## src/rtl/reorder_buffer_pkg.sv

```systemverilog
// Shared types and sizing for the reorder buffer.
// The ROB sits between rename and retirement; DEPTH matches the free-list size.
package rob_pkg;

   localparam int ROB_DEPTH = 16;
   localparam int ROB_IDX_W = $clog2(ROB_DEPTH);

   // One in-flight instruction: its destination mapping plus a completion flag.
   typedef struct packed {
      logic [5:0] A_rd;
      logic [6:0] P_rd_new;
      logic [6:0] P_rd_old;
      logic       done;
   } rob_entry_t;

   // NORMAL retires and accepts; ROLLBACK walks squashed entries back to rename.
   typedef enum logic {
      NORMAL,
      ROLLBACK
   } rob_state_e;

endpackage

```

## src/rtl/reorder_buffer_if.sv

```systemverilog
// Signal bundle between the pipeline (master) and the reorder buffer (slave).
// master drives dispatch, write-back and flush; slave answers with commit,
// rollback and status.
interface reorder_buffer_if
   import rob_pkg::*;
#(
   parameter int IDX_W = ROB_IDX_W
) ();

   logic             dis_valid;
   logic             dis_ready;
   logic [5:0]       dis_A_rd;
   logic [6:0]       dis_P_rd_new;
   logic [6:0]       dis_P_rd_old;
   logic [IDX_W-1:0] dis_idx;

   logic             WB_valid;
   logic [IDX_W-1:0] WB_idx;

   logic             flush_valid;
   logic [IDX_W-1:0] flush_idx;

   logic             commit_valid;
   logic             commit_wb_en;
   logic [5:0]       commit_A_rd;
   logic [6:0]       commit_P_rd_new;
   logic [6:0]       commit_P_rd_old;

   logic             rollback_en_0;
   logic [5:0]       rollback_A_rd_0;
   logic [6:0]       rollback_P_rd_old_0;
   logic [6:0]       rollback_P_rd_new_0;
   logic             rollback_en_1;
   logic [5:0]       rollback_A_rd_1;
   logic [6:0]       rollback_P_rd_old_1;
   logic [6:0]       rollback_P_rd_new_1;

   logic             recovery;
   logic             empty;

   modport master (
      output dis_valid, dis_A_rd, dis_P_rd_new, dis_P_rd_old,
      output WB_valid, WB_idx, flush_valid, flush_idx,
      input  dis_ready, dis_idx,
      input  commit_valid, commit_wb_en, commit_A_rd, commit_P_rd_new, commit_P_rd_old,
      input  rollback_en_0, rollback_A_rd_0, rollback_P_rd_old_0, rollback_P_rd_new_0,
      input  rollback_en_1, rollback_A_rd_1, rollback_P_rd_old_1, rollback_P_rd_new_1,
      input  recovery, empty
   );

   modport slave (
      input  dis_valid, dis_A_rd, dis_P_rd_new, dis_P_rd_old,
      input  WB_valid, WB_idx, flush_valid, flush_idx,
      output dis_ready, dis_idx,
      output commit_valid, commit_wb_en, commit_A_rd, commit_P_rd_new, commit_P_rd_old,
      output rollback_en_0, rollback_A_rd_0, rollback_P_rd_old_0, rollback_P_rd_new_0,
      output rollback_en_1, rollback_A_rd_1, rollback_P_rd_old_1, rollback_P_rd_new_1,
      output recovery, empty
   );

endinterface

```

## src/rtl/reorder_buffer.sv

```systemverilog
// In-order retirement buffer downstream of rename.
// Entries are allocated at tail, marked done on write-back and retired from
// head one per cycle. A mispredict walks the squashed entries youngest-first,
// two per cycle, so rename can restore its map, then pulses recovery.
// head/tail carry an extra wrap bit so full and empty are distinguishable.
module reorder_buffer
   import rob_pkg::*;
#(
   parameter int DEPTH = ROB_DEPTH,
   parameter int IDX_W = $clog2(DEPTH)
) (
   input logic             clk,
   input logic             rst,
   reorder_buffer_if.slave io_rob
);

   localparam logic [IDX_W:0]   L_DEPTH   = (IDX_W+1)'(DEPTH);
   localparam logic [IDX_W:0]   L_ONE_PTR = (IDX_W+1)'(1);
   localparam logic [IDX_W:0]   L_TWO_PTR = (IDX_W+1)'(2);
   localparam logic [IDX_W-1:0] L_ONE_IDX = IDX_W'(1);
   localparam logic [IDX_W-1:0] L_TWO_IDX = IDX_W'(2);

   rob_state_e       r_state;
   rob_state_e       w_nextState;
   logic [IDX_W:0]   r_head;
   logic [IDX_W:0]   r_tail;
   logic [IDX_W:0]   r_walkStop;
   logic             r_recovery;
   rob_entry_t       r_entry [DEPTH];

   logic [IDX_W-1:0] w_headIdx;
   logic [IDX_W-1:0] w_tailIdx;
   logic [IDX_W-1:0] w_walkIdx0;
   logic [IDX_W-1:0] w_walkIdx1;
   logic [IDX_W-1:0] w_wbOffset;
   logic [IDX_W-1:0] w_flushOffset;
   logic [IDX_W:0]   w_count;
   logic [IDX_W:0]   w_remain;
   logic [IDX_W:0]   w_walkN;
   logic [IDX_W:0]   w_walkStopNext;
   logic             w_full;
   logic             w_empty;
   logic             w_disReady;
   logic             w_dispatch;
   logic             w_flush;
   logic             w_commit;
   logic             w_wbInRange;
   logic             w_walkDone;
   logic             w_rbEn0;
   logic             w_rbEn1;
   rob_entry_t       w_headEntry;
   rob_entry_t       w_walkEntry0;
   rob_entry_t       w_walkEntry1;

   assign w_headIdx   = r_head[IDX_W-1:0];
   assign w_tailIdx   = r_tail[IDX_W-1:0];
   assign w_count     = r_tail - r_head;
   assign w_full      = (w_count == L_DEPTH);
   assign w_empty     = (r_head == r_tail);

   // Dispatch readiness deliberately ignores flush_valid so rename sees a
   // stable ready; a dispatch that collides with a flush is simply dropped.
   assign w_disReady  = (r_state == NORMAL) && !w_full;
   assign w_flush     = (r_state == NORMAL) && io_rob.flush_valid;
   assign w_dispatch  = io_rob.dis_valid && w_disReady && !io_rob.flush_valid;

   assign w_headEntry = r_entry[w_headIdx];
   assign w_commit    = (r_state == NORMAL) && !w_empty && w_headEntry.done;

   // Index distance from head tells whether a write-back targets a live entry.
   assign w_wbOffset  = io_rob.WB_idx - w_headIdx;
   assign w_wbInRange = ({1'b0, w_wbOffset} < w_count);

   // Rebuild the branch's full pointer (with wrap bit) from its index, then
   // stop the walk just past it so the branch itself survives.
   assign w_flushOffset  = io_rob.flush_idx - w_headIdx;
   assign w_walkStopNext = r_head + {1'b0, w_flushOffset} + L_ONE_PTR;

   // Entries still to be walked, and how many go out this cycle (at most two).
   assign w_remain   = r_tail - r_walkStop;
   assign w_walkDone = (w_remain <= L_TWO_PTR);
   assign w_walkN    = w_walkDone ? w_remain : L_TWO_PTR;

   assign w_walkIdx0   = w_tailIdx - L_ONE_IDX;
   assign w_walkIdx1   = w_tailIdx - L_TWO_IDX;
   assign w_walkEntry0 = r_entry[w_walkIdx0];
   assign w_walkEntry1 = r_entry[w_walkIdx1];

   // State register for the NORMAL/ROLLBACK controller.
   always_ff @(posedge clk) begin
      if (!rst) begin
         r_state <= NORMAL;
      end else begin
         r_state <= w_nextState;
      end
   end

   // Next-state logic and rollback port enables for the walk.
   always_comb begin
      w_nextState = r_state;
      w_rbEn0     = 1'b0;
      w_rbEn1     = 1'b0;
      case (r_state)
         NORMAL: begin
            if (io_rob.flush_valid) begin
               w_nextState = ROLLBACK;
            end
         end
         ROLLBACK: begin
            w_rbEn0 = (w_remain >= L_ONE_PTR);
            w_rbEn1 = (w_remain >= L_TWO_PTR);
            if (w_walkDone) begin
               w_nextState = NORMAL;
            end
         end
         default: begin
            w_nextState = NORMAL;
         end
      endcase
   end

   // Head advances on retirement; tail grows on dispatch or shrinks during the walk.
   always_ff @(posedge clk) begin
      if (!rst) begin
         r_head     <= '0;
         r_tail     <= '0;
         r_walkStop <= '0;
      end else begin
         if (w_commit) begin
            r_head <= r_head + L_ONE_PTR;
         end
         if (w_flush) begin
            r_walkStop <= w_walkStopNext;
         end
         if (r_state == ROLLBACK) begin
            r_tail <= r_tail - w_walkN;
         end else if (w_dispatch) begin
            r_tail <= r_tail + L_ONE_PTR;
         end
      end
   end

   // Recovery pulses for the single cycle after the last walk cycle.
   always_ff @(posedge clk) begin
      if (!rst) begin
         r_recovery <= 1'b0;
      end else begin
         r_recovery <= (r_state == ROLLBACK) && w_walkDone;
      end
   end

   // Entry storage: new entries start not-done, write-back marks live entries done.
   always_ff @(posedge clk) begin
      if (!rst) begin
         for (int i = 0; i < DEPTH; i++) begin
            r_entry[i].done <= 1'b0;
         end
      end else begin
         if (io_rob.WB_valid && w_wbInRange) begin
            r_entry[io_rob.WB_idx].done <= 1'b1;
         end
         if (w_dispatch) begin
            r_entry[w_tailIdx] <= '{A_rd:     io_rob.dis_A_rd,
                                   P_rd_new: io_rob.dis_P_rd_new,
                                   P_rd_old: io_rob.dis_P_rd_old,
                                   done:     1'b0};
         end
      end
   end

   // Rollback ports carry the walked entries and are forced to zero when idle.
   always_comb begin
      io_rob.rollback_en_0       = w_rbEn0;
      io_rob.rollback_A_rd_0     = '0;
      io_rob.rollback_P_rd_old_0 = '0;
      io_rob.rollback_P_rd_new_0 = '0;
      io_rob.rollback_en_1       = w_rbEn1;
      io_rob.rollback_A_rd_1     = '0;
      io_rob.rollback_P_rd_old_1 = '0;
      io_rob.rollback_P_rd_new_1 = '0;
      if (w_rbEn0) begin
         io_rob.rollback_A_rd_0     = w_walkEntry0.A_rd;
         io_rob.rollback_P_rd_old_0 = w_walkEntry0.P_rd_old;
         io_rob.rollback_P_rd_new_0 = w_walkEntry0.P_rd_new;
      end
      if (w_rbEn1) begin
         io_rob.rollback_A_rd_1     = w_walkEntry1.A_rd;
         io_rob.rollback_P_rd_old_1 = w_walkEntry1.P_rd_old;
         io_rob.rollback_P_rd_new_1 = w_walkEntry1.P_rd_new;
      end
   end

   assign io_rob.dis_ready       = w_disReady;
   assign io_rob.dis_idx         = w_tailIdx;
   assign io_rob.commit_valid    = w_commit;
   assign io_rob.commit_wb_en    = w_commit && (w_headEntry.P_rd_new != 7'd0);
   assign io_rob.commit_A_rd     = w_headEntry.A_rd;
   assign io_rob.commit_P_rd_new = w_headEntry.P_rd_new;
   assign io_rob.commit_P_rd_old = w_headEntry.P_rd_old;
   assign io_rob.recovery        = r_recovery;
   assign io_rob.empty           = w_empty;

endmodule

```

## src/flat_wrapper.sv

```systemverilog
// flat-port wrapper written by rule: the top's interface ports become plain ports
module reorder_buffer_flat import rob_pkg::*;
#(
   parameter int DEPTH = ROB_DEPTH,
   parameter int IDX_W = $clog2(DEPTH)
)
  (clk, rst, io_rob_dis_valid, io_rob_dis_A_rd, io_rob_dis_P_rd_new, io_rob_dis_P_rd_old, io_rob_WB_valid, io_rob_WB_idx, io_rob_flush_valid, io_rob_flush_idx, io_rob_dis_ready, io_rob_dis_idx, io_rob_commit_valid, io_rob_commit_wb_en, io_rob_commit_A_rd, io_rob_commit_P_rd_new, io_rob_commit_P_rd_old, io_rob_rollback_en_0, io_rob_rollback_A_rd_0, io_rob_rollback_P_rd_old_0, io_rob_rollback_P_rd_new_0, io_rob_rollback_en_1, io_rob_rollback_A_rd_1, io_rob_rollback_P_rd_old_1, io_rob_rollback_P_rd_new_1, io_rob_recovery, io_rob_empty);
  reorder_buffer_if #(.IDX_W(IDX_W)) io_rob_i ();
  input logic clk;
  input logic rst;
  input wire logic [$bits(io_rob_i.dis_valid)-1:0] io_rob_dis_valid;
  input wire logic [$bits(io_rob_i.dis_A_rd)-1:0] io_rob_dis_A_rd;
  input wire logic [$bits(io_rob_i.dis_P_rd_new)-1:0] io_rob_dis_P_rd_new;
  input wire logic [$bits(io_rob_i.dis_P_rd_old)-1:0] io_rob_dis_P_rd_old;
  input wire logic [$bits(io_rob_i.WB_valid)-1:0] io_rob_WB_valid;
  input wire logic [$bits(io_rob_i.WB_idx)-1:0] io_rob_WB_idx;
  input wire logic [$bits(io_rob_i.flush_valid)-1:0] io_rob_flush_valid;
  input wire logic [$bits(io_rob_i.flush_idx)-1:0] io_rob_flush_idx;
  output wire logic [$bits(io_rob_i.dis_ready)-1:0] io_rob_dis_ready;
  output wire logic [$bits(io_rob_i.dis_idx)-1:0] io_rob_dis_idx;
  output wire logic [$bits(io_rob_i.commit_valid)-1:0] io_rob_commit_valid;
  output wire logic [$bits(io_rob_i.commit_wb_en)-1:0] io_rob_commit_wb_en;
  output wire logic [$bits(io_rob_i.commit_A_rd)-1:0] io_rob_commit_A_rd;
  output wire logic [$bits(io_rob_i.commit_P_rd_new)-1:0] io_rob_commit_P_rd_new;
  output wire logic [$bits(io_rob_i.commit_P_rd_old)-1:0] io_rob_commit_P_rd_old;
  output wire logic [$bits(io_rob_i.rollback_en_0)-1:0] io_rob_rollback_en_0;
  output wire logic [$bits(io_rob_i.rollback_A_rd_0)-1:0] io_rob_rollback_A_rd_0;
  output wire logic [$bits(io_rob_i.rollback_P_rd_old_0)-1:0] io_rob_rollback_P_rd_old_0;
  output wire logic [$bits(io_rob_i.rollback_P_rd_new_0)-1:0] io_rob_rollback_P_rd_new_0;
  output wire logic [$bits(io_rob_i.rollback_en_1)-1:0] io_rob_rollback_en_1;
  output wire logic [$bits(io_rob_i.rollback_A_rd_1)-1:0] io_rob_rollback_A_rd_1;
  output wire logic [$bits(io_rob_i.rollback_P_rd_old_1)-1:0] io_rob_rollback_P_rd_old_1;
  output wire logic [$bits(io_rob_i.rollback_P_rd_new_1)-1:0] io_rob_rollback_P_rd_new_1;
  output wire logic [$bits(io_rob_i.recovery)-1:0] io_rob_recovery;
  output wire logic [$bits(io_rob_i.empty)-1:0] io_rob_empty;
  assign io_rob_i.dis_valid = io_rob_dis_valid;
  assign io_rob_i.dis_A_rd = io_rob_dis_A_rd;
  assign io_rob_i.dis_P_rd_new = io_rob_dis_P_rd_new;
  assign io_rob_i.dis_P_rd_old = io_rob_dis_P_rd_old;
  assign io_rob_i.WB_valid = io_rob_WB_valid;
  assign io_rob_i.WB_idx = io_rob_WB_idx;
  assign io_rob_i.flush_valid = io_rob_flush_valid;
  assign io_rob_i.flush_idx = io_rob_flush_idx;
  assign io_rob_dis_ready = io_rob_i.dis_ready;
  assign io_rob_dis_idx = io_rob_i.dis_idx;
  assign io_rob_commit_valid = io_rob_i.commit_valid;
  assign io_rob_commit_wb_en = io_rob_i.commit_wb_en;
  assign io_rob_commit_A_rd = io_rob_i.commit_A_rd;
  assign io_rob_commit_P_rd_new = io_rob_i.commit_P_rd_new;
  assign io_rob_commit_P_rd_old = io_rob_i.commit_P_rd_old;
  assign io_rob_rollback_en_0 = io_rob_i.rollback_en_0;
  assign io_rob_rollback_A_rd_0 = io_rob_i.rollback_A_rd_0;
  assign io_rob_rollback_P_rd_old_0 = io_rob_i.rollback_P_rd_old_0;
  assign io_rob_rollback_P_rd_new_0 = io_rob_i.rollback_P_rd_new_0;
  assign io_rob_rollback_en_1 = io_rob_i.rollback_en_1;
  assign io_rob_rollback_A_rd_1 = io_rob_i.rollback_A_rd_1;
  assign io_rob_rollback_P_rd_old_1 = io_rob_i.rollback_P_rd_old_1;
  assign io_rob_rollback_P_rd_new_1 = io_rob_i.rollback_P_rd_new_1;
  assign io_rob_recovery = io_rob_i.recovery;
  assign io_rob_empty = io_rob_i.empty;
  reorder_buffer #(.DEPTH(DEPTH), .IDX_W(IDX_W)) u_core (.clk(clk), .rst(rst), .io_rob(io_rob_i));
endmodule
```

## config.mk

```make
export PLATFORM = ihp-sg13g2
export DESIGN_NAME = reorder_buffer_flat
export DESIGN_NICKNAME = d
export VERILOG_FILES = /design/src/rtl/reorder_buffer_pkg.sv /design/src/rtl/reorder_buffer_if.sv /design/src/rtl/reorder_buffer.sv /design/src/flat_wrapper.sv
export SDC_FILE = /design/constraint.sdc
export NUM_CORES = 1
export LEC_CHECK = 0
export ABC_AREA = 0
export BUFFER_PORTS_ARGS = -buffer_cell sg13g2_buf_2
export CAP_MARGIN = 0
export CORE_ASPECT_RATIO = 0.6
export CORE_MARGIN = 17
export CORE_UTILIZATION = 29
export CTS_BUF_LIST = sg13g2_buf_8
export DETAILED_ROUTE_END_ITERATION = 8
export HOLD_SLACK_MARGIN = 0.12
export SYNTH_ARGS = -nofsm -noshare
export SYNTH_HDL_FRONTEND = slang
export SYNTH_SLANG_ARGS = --single-unit
```

## constraint.sdc

```tcl
create_clock -name clk -period 2.4 [get_ports clk]
set_input_delay 0.36 -clock clk [delete_from_list [all_inputs] [get_ports clk]]
set_output_delay 0.36 -clock clk [all_outputs]
set_load 0.02 [all_outputs]
```

## ihp-sg13g2_excerpts/config.mk

```make
# From ihp-sg13g2/config.mk (excerpt)
# A value set with ?= is a default, which the design's own settings replace.
export DONT_USE_CELLS += \
sg13g2_lgcp_1 \
sg13g2_sighold \
sg13g2_slgcp_1 \
sg13g2_dfrbp_2
export CORE_MARGIN ?= 17.5
export PLACE_DENSITY ?= 0.65
export MIN_ROUTING_LAYER    ?= Metal2
export MAX_ROUTING_LAYER    ?= Metal5
```

## ihp-sg13g2_excerpts/tech.lef

```lef
# From ihp-sg13g2/lef/sg13g2_tech.lef (excerpt)
LAYER Metal2
  TYPE ROUTING ;
  DIRECTION VERTICAL ;
  PITCH 0.48 ;
  WIDTH 0.20 ;
END Metal2
LAYER Metal3
  TYPE ROUTING ;
  DIRECTION HORIZONTAL ;
  PITCH 0.42 ;
  WIDTH 0.20 ;
END Metal3
LAYER Metal4
  TYPE ROUTING ;
  DIRECTION VERTICAL ;
  PITCH 0.48 ;
  WIDTH 0.20 ;
END Metal4
LAYER Metal5
  TYPE ROUTING ;
  DIRECTION HORIZONTAL ;
  PITCH 0.42 ;
  WIDTH 0.20 ;
END Metal5
# From ihp-sg13g2/lef/sg13g2_stdcell.lef (excerpt)
SITE CoreSite
  CLASS CORE ;
  SIZE 0.48 BY 3.78 ;
END CoreSite
```

## ihp-sg13g2_excerpts/setRC.tcl

```tcl
# From ihp-sg13g2/setRC.tcl (excerpt)
# Resistance in kohm and capacitance in pF, per um of wire. Final timing uses extracted values instead.
set_layer_rc -layer Metal2 -resistance 2.53519E-03 -capacitance 1.69121E-04
set_layer_rc -layer Metal3 -resistance 1.54329E-03 -capacitance 1.82832E-04
set_layer_rc -layer Metal4 -resistance 6.31424E-04 -capacitance 1.66454E-04
set_layer_rc -layer Metal5 -resistance 6.84051E-04 -capacitance 8.57431E-05
set_wire_rc -signal -resistance 2.07259E-03 -capacitance 1.73072E-04
set_wire_rc -clock -resistance 2.48603E-03 -capacitance 1.44812E-04
```

## ihp-sg13g2_excerpts/cells.lib

```liberty
/* Parts of the Liberty data used for synthesis and timing (excerpt, values as in the source). It
   holds, for a selection of cell families, the type with the most total area after synthesis. Some
   cells of the worst setup path after synthesis are included. Some of that path's arcs have their
   delay table, with only the index points near the path's slews and loads. Where several tables fit
   an arc's edges, the slowest sets its delay; tables that set no delay on this path are left out.
   Everything else is left out. */
/* ihp-sg13g2/lib/sg13g2_stdcell_typ_1p20V_25C.lib */
library (sg13g2_stdcell_typ_1p20V_25C) {
  delay_model : table_lookup;
  capacitive_load_unit (1,pf);
  leakage_power_unit : "1pW";
  time_unit : "1ns";
  voltage_unit : "1V";
  nom_temperature : 25;
  nom_voltage : 1.2;
  operating_conditions (sg13g2_stdcell_typ_1p20V_25C) {
    process : 1;
    temperature : 25;
    voltage : 1.2;
  }
  lu_table_template (TIMING_DELAY_7x7ds1) {
    variable_1 : input_net_transition;
    variable_2 : total_output_net_capacitance;
  }
  cell (sg13g2_a21oi_1) {
    area : 9.072;
    pin (Y) {
      direction : "output";
      function : "!((A1*A2)+B1)";
      max_capacitance : 0.3;
      timing () {
        related_pin : "A1";
        timing_sense : negative_unate;
        timing_type : combinational;
        cell_fall (TIMING_DELAY_7x7ds1) {
          index_1 ("0.0966, 0.174");
          index_2 ("0.001, 0.0234, 0.039");
          values ( \
            "0.0686326, 0.176287, 0.240891", \
            "0.0868663, 0.213236, 0.281434" \
          );
        }
      }
    }
    pin (A1) {
      direction : "input";
      capacitance : 0.00301392;
    }
    pin (A2) {
      direction : "input";
      capacitance : 0.00304949;
    }
    pin (B1) {
      direction : "input";
      capacitance : 0.00287829;
    }
  }
  cell (sg13g2_buf_1) {
    area : 7.2576;
    cell_leakage_power : 110.317;
    pin (X) {
      direction : "output";
      function : "A";
      max_capacitance : 0.3;
    }
    pin (A) {
      direction : "input";
      capacitance : 0.00226339;
    }
  }
  cell (sg13g2_buf_2) {
    area : 9.072;
    pin (X) {
      direction : "output";
      function : "A";
      max_capacitance : 0.6;
      timing () {
        related_pin : "A";
        timing_sense : positive_unate;
        timing_type : combinational;
        cell_rise (TIMING_DELAY_7x7ds1) {
          index_1 ("0.0186, 0.0966");
          index_2 ("0.0468, 0.078, 0.1296");
          values ( \
            "0.126202, 0.169967, 0.241918", \
            "0.164723, 0.20844, 0.280341" \
          );
        }
      }
    }
    pin (A) {
      direction : "input";
      capacitance : 0.00261926;
    }
  }
  cell (sg13g2_dfrbpq_1) {
    area : 48.9888;
    cell_leakage_power : 510.516;
    pin (Q) {
      direction : "output";
      function : "IQ";
      max_capacitance : 0.3;
      timing () {
        related_pin : "CLK";
        timing_sense : non_unate;
        timing_type : rising_edge;
        cell_rise (TIMING_DELAY_7x7ds1) {
          index_1 ("0.0186, 0.0966");
          index_2 ("0.001, 0.0234, 0.039");
          values ( \
            "0.156312, 0.221556, 0.264872", \
            "0.193883, 0.259702, 0.303134" \
          );
        }
      }
    }
    pin (CLK) {
      direction : "input";
      capacitance : 0.00276968;
    }
    pin (D) {
      direction : "input";
      capacitance : 0.00141962;
    }
    pin (RESET_B) {
      direction : "input";
      capacitance : 0.00508666;
    }
    ff (IQ,IQN) {
      clear : "RESET_B'";
      clocked_on : "CLK";
      next_state : "D";
    }
  }
  cell (sg13g2_mux4_1) {
    area : 38.1024;
    cell_leakage_power : 464.975;
    pin (X) {
      direction : "output";
      function : "(A0*(!S0*!S1))+(A1*(S0*!S1))+(A2*(!S0*S1))+(A3*(S0*S1))";
      max_capacitance : 0.3;
      timing () {
        related_pin : "S0";
        timing_sense : negative_unate;
        timing_type : combinational;
        when : "(A2 * !A3 * S1)";
        cell_fall (TIMING_DELAY_7x7ds1) {
          index_1 ("0.174, 0.3294, 0.6408");
          index_2 ("0.001, 0.0234, 0.039");
          values ( \
            "0.259685, 0.3404, 0.380296", \
            "0.296848, 0.377372, 0.417106", \
            "0.352369, 0.433161, 0.472763" \
          );
        }
      }
    }
    pin (A0) {
      direction : "input";
      capacitance : 0.0027824;
    }
    pin (A1) {
      direction : "input";
      capacitance : 0.00275974;
    }
    pin (A2) {
      direction : "input";
      capacitance : 0.00278105;
    }
    pin (A3) {
      direction : "input";
      capacitance : 0.00284281;
    }
    pin (S0) {
      direction : "input";
      capacitance : 0.00824878;
    }
    pin (S1) {
      direction : "input";
      capacitance : 0.00501805;
    }
  }
  cell (sg13g2_nand2b_1) {
    area : 9.072;
    cell_leakage_power : 128.618;
    pin (Y) {
      direction : "output";
      function : "!(!A_N*B)";
      max_capacitance : 0.3;
    }
    pin (A_N) {
      direction : "input";
      capacitance : 0.00224218;
    }
    pin (B) {
      direction : "input";
      capacitance : 0.00302537;
    }
  }
  cell (sg13g2_nor4_1) {
    area : 10.8864;
    pin (Y) {
      direction : "output";
      function : "!(A+B+C+D)";
      max_capacitance : 0.3;
      timing () {
        related_pin : "B";
        timing_sense : negative_unate;
        timing_type : combinational;
        cell_rise (TIMING_DELAY_7x7ds1) {
          index_1 ("0.0966, 0.174, 0.3294");
          index_2 ("0.001, 0.0234");
          values ( \
            "0.136035, 0.404107", \
            "0.152795, 0.425111", \
            "0.176436, 0.465207" \
          );
        }
      }
    }
    pin (A) {
      direction : "input";
      capacitance : 0.00298675;
    }
    pin (B) {
      direction : "input";
      capacitance : 0.003003;
    }
    pin (C) {
      direction : "input";
      capacitance : 0.00297233;
    }
    pin (D) {
      direction : "input";
      capacitance : 0.00283259;
    }
  }
  cell (sg13g2_o21ai_1) {
    area : 9.072;
    cell_leakage_power : 126.64;
    pin (Y) {
      direction : "output";
      function : "!((A1+A2)*B1)";
      max_capacitance : 0.3;
    }
    pin (A1) {
      direction : "input";
      capacitance : 0.00337155;
    }
    pin (A2) {
      direction : "input";
      capacitance : 0.0033406;
    }
    pin (B1) {
      direction : "input";
      capacitance : 0.00320963;
    }
  }
}
```

==> The excerpt's cells in the synthesized netlist <==
{ "synth_cells_by_type": {"columns": ["cell", "n", "area_um2"], "rows": [
  ["dfrbpq_1", 357, 17489.0],
  ["mux4_1", 249, 9487.5],
  ["buf_1", 160, 1161.2],
  ["o21ai_1", 103, 934.4],
  ["nand2b_1", 83, 753.0],
  ["a21oi_1", 53, 480.8],
  ["buf_2", 41, 372.0],
  ["nor4_1", 14, 152.4],
  ["other types (34)", 774, 10906.8],
  ["total", 1834, 41737.1]
]} }

==> Worst setup path after synthesis, arc by arc <==
Ideal clock, no wire load.
{ "synth_path_start": {"path_kind": "register to output", "launch_clk_at_ns": 0.0000} }
{ "synth_path_arcs": {"columns": ["cell", "arc", "edge_in_out", "input_transition_ns", "fanout", "output_load_pF", "cell_delay_ns", "t_out_ns"], "rows": [
  ["dfrbpq_1", "CLK -> Q", "rise -> rise", 0.0000, 1, 0.0023, 0.1511, 0.1511],
  ["buf_1", "A -> X", "rise -> rise", 0.0221, 3, 0.0128, 0.0858, 0.2369],
  ["buf_2", "A -> X", "rise -> rise", 0.0617, 10, 0.0693, 0.1791, 0.4160],
  ["buf_1", "A -> X", "rise -> rise", 0.1497, 10, 0.0888, 0.3463, 0.7623],
  ["mux4_1", "S0 -> X", "rise -> fall", 0.3677, 1, 0.0027, 0.3099, 1.0721],
  ["mux4_1", "A1 -> X", "fall -> fall", 0.0447, 2, 0.0230, 0.2502, 1.3223],
  ["nor4_1", "B -> Y", "fall -> rise", 0.1041, 1, 0.0030, 0.1615, 1.4838],
  ["a21oi_1", "A1 -> Y", "rise -> fall", 0.1216, 1, 0.0200, 0.1710, 1.6548]
]} }
{ "synth_capture": {"arrival_ns": 1.6548, "t_required_ns": 2.0400, "setup_slack_ns": 0.3852} }

==> metrics.log <==
[metrics] worst path arrival time: 1900 ps
[metrics] number of failing hold endpoints at the final stage: 0
[metrics] remaining max-slew budget at the tightest pin: 79.1%
[metrics] cell internal power dissipation: 14200 uW
[metrics] main combinational cell family by area after synthesis: multiplexers
[metrics] worst-case vdd ir drop: 6.64 mV
[metrics] Max Cap Violations: 0
[metrics] area share of xor/xnor cells in the synthesized design: 1.04%
[metrics] top-level port count: 104
[metrics] worst setup skew after layout: 13.9 ps
[metrics] nets: 2444
[metrics] maximum number of pins on one net before global-route repair: 9
[metrics] library cell with the largest summed area after synthesis: sg13g2_dfrbpq_1
[metrics] worst-case clock buffer depth: 3
[metrics] synth unique cells: 42
[metrics] path depth of the worst reg2reg path: 12
[metrics] CTS tree: built
[metrics] total of hold buffers inserted after clock tree synthesis: 0
[metrics] gate count after technology mapping: 1834
[metrics] total iterations of the first detailed-routing run: 4
[metrics] portion of the post-synthesis area used by sequential elements: 41.9%
[metrics] outcome: finished clean
[metrics] endpoint class of the critical path: output pin
[metrics] worst setup margin: 138 ps
[metrics] count of buffers inserted at the top-level ports: 103
[metrics] total Metal4 wirelength after detailed routing: 1500 microns
[metrics] Tcrit/Tclk final: 94.3%
[metrics] worst hold path stage count: 2
[metrics] Switching Share: 24.3%
[metrics] worst slack, placed: 57.0 ps
[metrics] fraction of power consumed by sequential logic: 53.8%
[metrics] vias in the first global route: 17600
[metrics] per-instance average area after synthesis: 22.8 sq um
[metrics] type of the setup path with the least slack: flop to output pin
[metrics] total half-perimeter wirelength after legalization and detailed placement: 78600 microns
[metrics] top library cells by usage in the layout, fill and taps aside: sg13g2_tiehi (357), sg13g2_dfrbpq_1 (348), sg13g2_mux2_1 (332)
[metrics] Max Used Layer: Metal5
[metrics] Reg2Reg Setup Slack: 180 ps
[metrics] Metal2 wire length: 45900 microns
[metrics] commonest non-fill, non-tap cell in the layout: sg13g2_tiehi
[metrics] Comb power frac: 28.1%
[metrics] number of antenna violations at the first check in global routing: 0
[metrics] DIE AREA: 172000 sq um
[metrics] maximum level of the CTS H-tree: 3
[metrics] GRT Residual Overflow: 0
[metrics] max-fanout violation count: 0
[metrics] num rows: 77
[metrics] multiplexer share of the synthesized area: 37.2%
[metrics] buffer type at the clock tree root: sg13g2_buf_8
[metrics] worst-skew pair later-pin latency: 330 ps
[metrics] fmax: 0.442 GHz
[metrics] simple-gate share of the synthesized area: 8.16%
[metrics] slew of the pin with the lowest slew margin: 523 ps
[metrics] power density over the cells: 396 nW/um^2
[metrics] kind of path behind the tightest hold check: primary input to flop
[metrics] Data required, critical path: 2040 ps
[metrics] # clock sinks: 357
[metrics] clock share of power: 18.1%
[metrics] share of post-route cells with drive strength above 1: 16.1%
[metrics] first-pass GRT wire length: 145000 microns
[metrics] Fin Hold WS: 239 ps
[metrics] Critical Path Start Type: flop
[metrics] Net Switching: 4560 uW
[metrics] final-report setup violation count: 0
[metrics] starting density of the core: 29.3%
[metrics] final WL: 102000 microns
[metrics] Static Leak: 6.19 uW
[metrics] Crit Path Max Fanout: 8
[metrics] final slew viol count: 0
[metrics] placeable core area: 142000 sq um
[metrics] drt first-iter violations: 814
[metrics] ranking of synthesized cells by area: sg13g2_dfrbpq_1 (42%), sg13g2_mux4_1 (23%), sg13g2_mux2_1 (14%)
[metrics] global-route usage over all layers: 7.48%
[metrics] complex-gate fraction of the synthesized area: 5.26%
[metrics] per-cell via count in the routed design: 6.74
[metrics] area after detailed placement: 45400 sq um
[metrics] Placer Congestion: 0.461
[metrics] post-detailed-route DRC marker count: 0
[metrics] cell area after layout: 47400 sq um
[metrics] die span in y: 328 microns
[metrics] share of the synthesized area in the top cell type: 41.9%
[metrics] clock buffers created by TritonCTS: 54
[metrics] horizontal die dimension: 524 microns
[metrics] final routed wire length divided by cell count: 42.2 microns
[metrics] antenna-violating nets left: 0
[metrics] total number of tap cells: 0
[metrics] clock transition at the register clock pins on the worst setup and hold paths after CTS: 40 ps
[metrics] via total after detailed routing: 16300
[metrics] Area Overhead vs Synth: 13.6%
[metrics] antenna diode count: 0
[metrics] final critical-path required period: 2260 ps
[metrics] routed length on Metal3: 54200 microns
[metrics] number of warnings issued by yosys: 1
[metrics] flip-flop and latch count after synthesis: 357
[metrics] Post-Syn Area: 41700 sq um
[metrics] end-of-flow core utilization: 33.3%
power groups by stage:
stage | combinational, uW | clock, uW | sequential [uW]
2_1_floorplan | 3840 | 0 | 9860
3_3_place_gp | 5050 | 0 | 10100
3_5_place_dp | 5080 | 0 | 10200
4_1_cts | 5210 | 3410 | 10100
5_1_grt | 5620 | 3610 | 10200
6_report | 5280 | 3400 | 10100
cell usage after synthesis, drive strengths merged:
library cell / n
or3: 2
o21ai: 103
nand4: 6
mux4: 249
and3: 4
nand2b: 84
dfrbpq: 357
nand2: 60
nor2b: 44
tiehi: 1
and2: 16
a21o: 4
nor4: 16
buf: 252
or2: 7
a21oi: 64
nand3b: 8
nand3: 17
or4: 2
and4: 1
a221oi: 13
nor2: 83
nor3: 31
xnor2: 13
xor2: 17
a22oi: 35
inv: 12
mux2: 333
final cells by class:
type                       instances  area [sq um]
clock buffer                      58          1370
tie                              357          2590
sequential                       357         17500
fill                            8962         94900
inverter                          12          72.6
timing repair buffer             417          4200
multi-input combinational       1212         21700
final timing paths:
check / from / endpoint
max: u_core.r_tail[1] / io_rob_rollback_P_rd_new_1[6]
min: io_rob_dis_A_rd[2] / u_core.r_entry[14][17]
max reg2reg: u_core.r_tail[0] / u_core.r_entry[2][0]
min reg2reg: u_core.r_entry[7][0] / u_core.r_entry[7][0]
kinds of logic after synthesis:
logic type | Yosys count
multiplexers | 582
AO/OA/AOI/OAI | 219
XOR/XNOR | 30
flip-flops | 357
other | 1
buffers and inverters | 264
AND/OR/NAND/NOR | 381
sequential cells by signal, indices dropped and copies added, names as in the netlist, named ones only:
register                cells
u_core.r_state              1
u_core.r_entry            336
u_core.r_tail               5
u_core.r_walkStop           5
u_core.io_rob.recovery      1
u_core.r_head               5
stage by stage:
step	setup TNS, ps	power (uW)	std cells
global route	-1.61	19400	2413
floorplan	0	13700	2190
detailed placement	0	15200	2337
global placement	0	15200	2337
finish	0	18800	2413
CTS	-21.3	18700	2409
metal layers:
metal / vias up / global-route usage, %
Metal1: 8165 / -
Metal2: 7808 / 14.9
Metal3: 281 / 14.8
Metal4: 4 / 0.0266
Metal5: - / 0.0354
worst max-delay path, cell delays in order (launching register included):
cell and delay, ps:
sg13g2_dfrbpq_2 220, sg13g2_buf_8 100, sg13g2_buf_2 130, sg13g2_buf_8 110, sg13g2_nor2b_1 50, sg13g2_buf_2 150, sg13g2_a221oi_1 220, sg13g2_a21oi_1 100
sg13g2_a221oi_1 120, sg13g2_nand2_1 100, sg13g2_a21oi_2 140, sg13g2_buf_2 130
timing repair:
action,in CTS,in global routing
gates resized for setup,81,51
setup buffers,14,4
endpoints found under the setup margin,52,45
pin swaps,4,4
(Power assumes the default switching activity.)
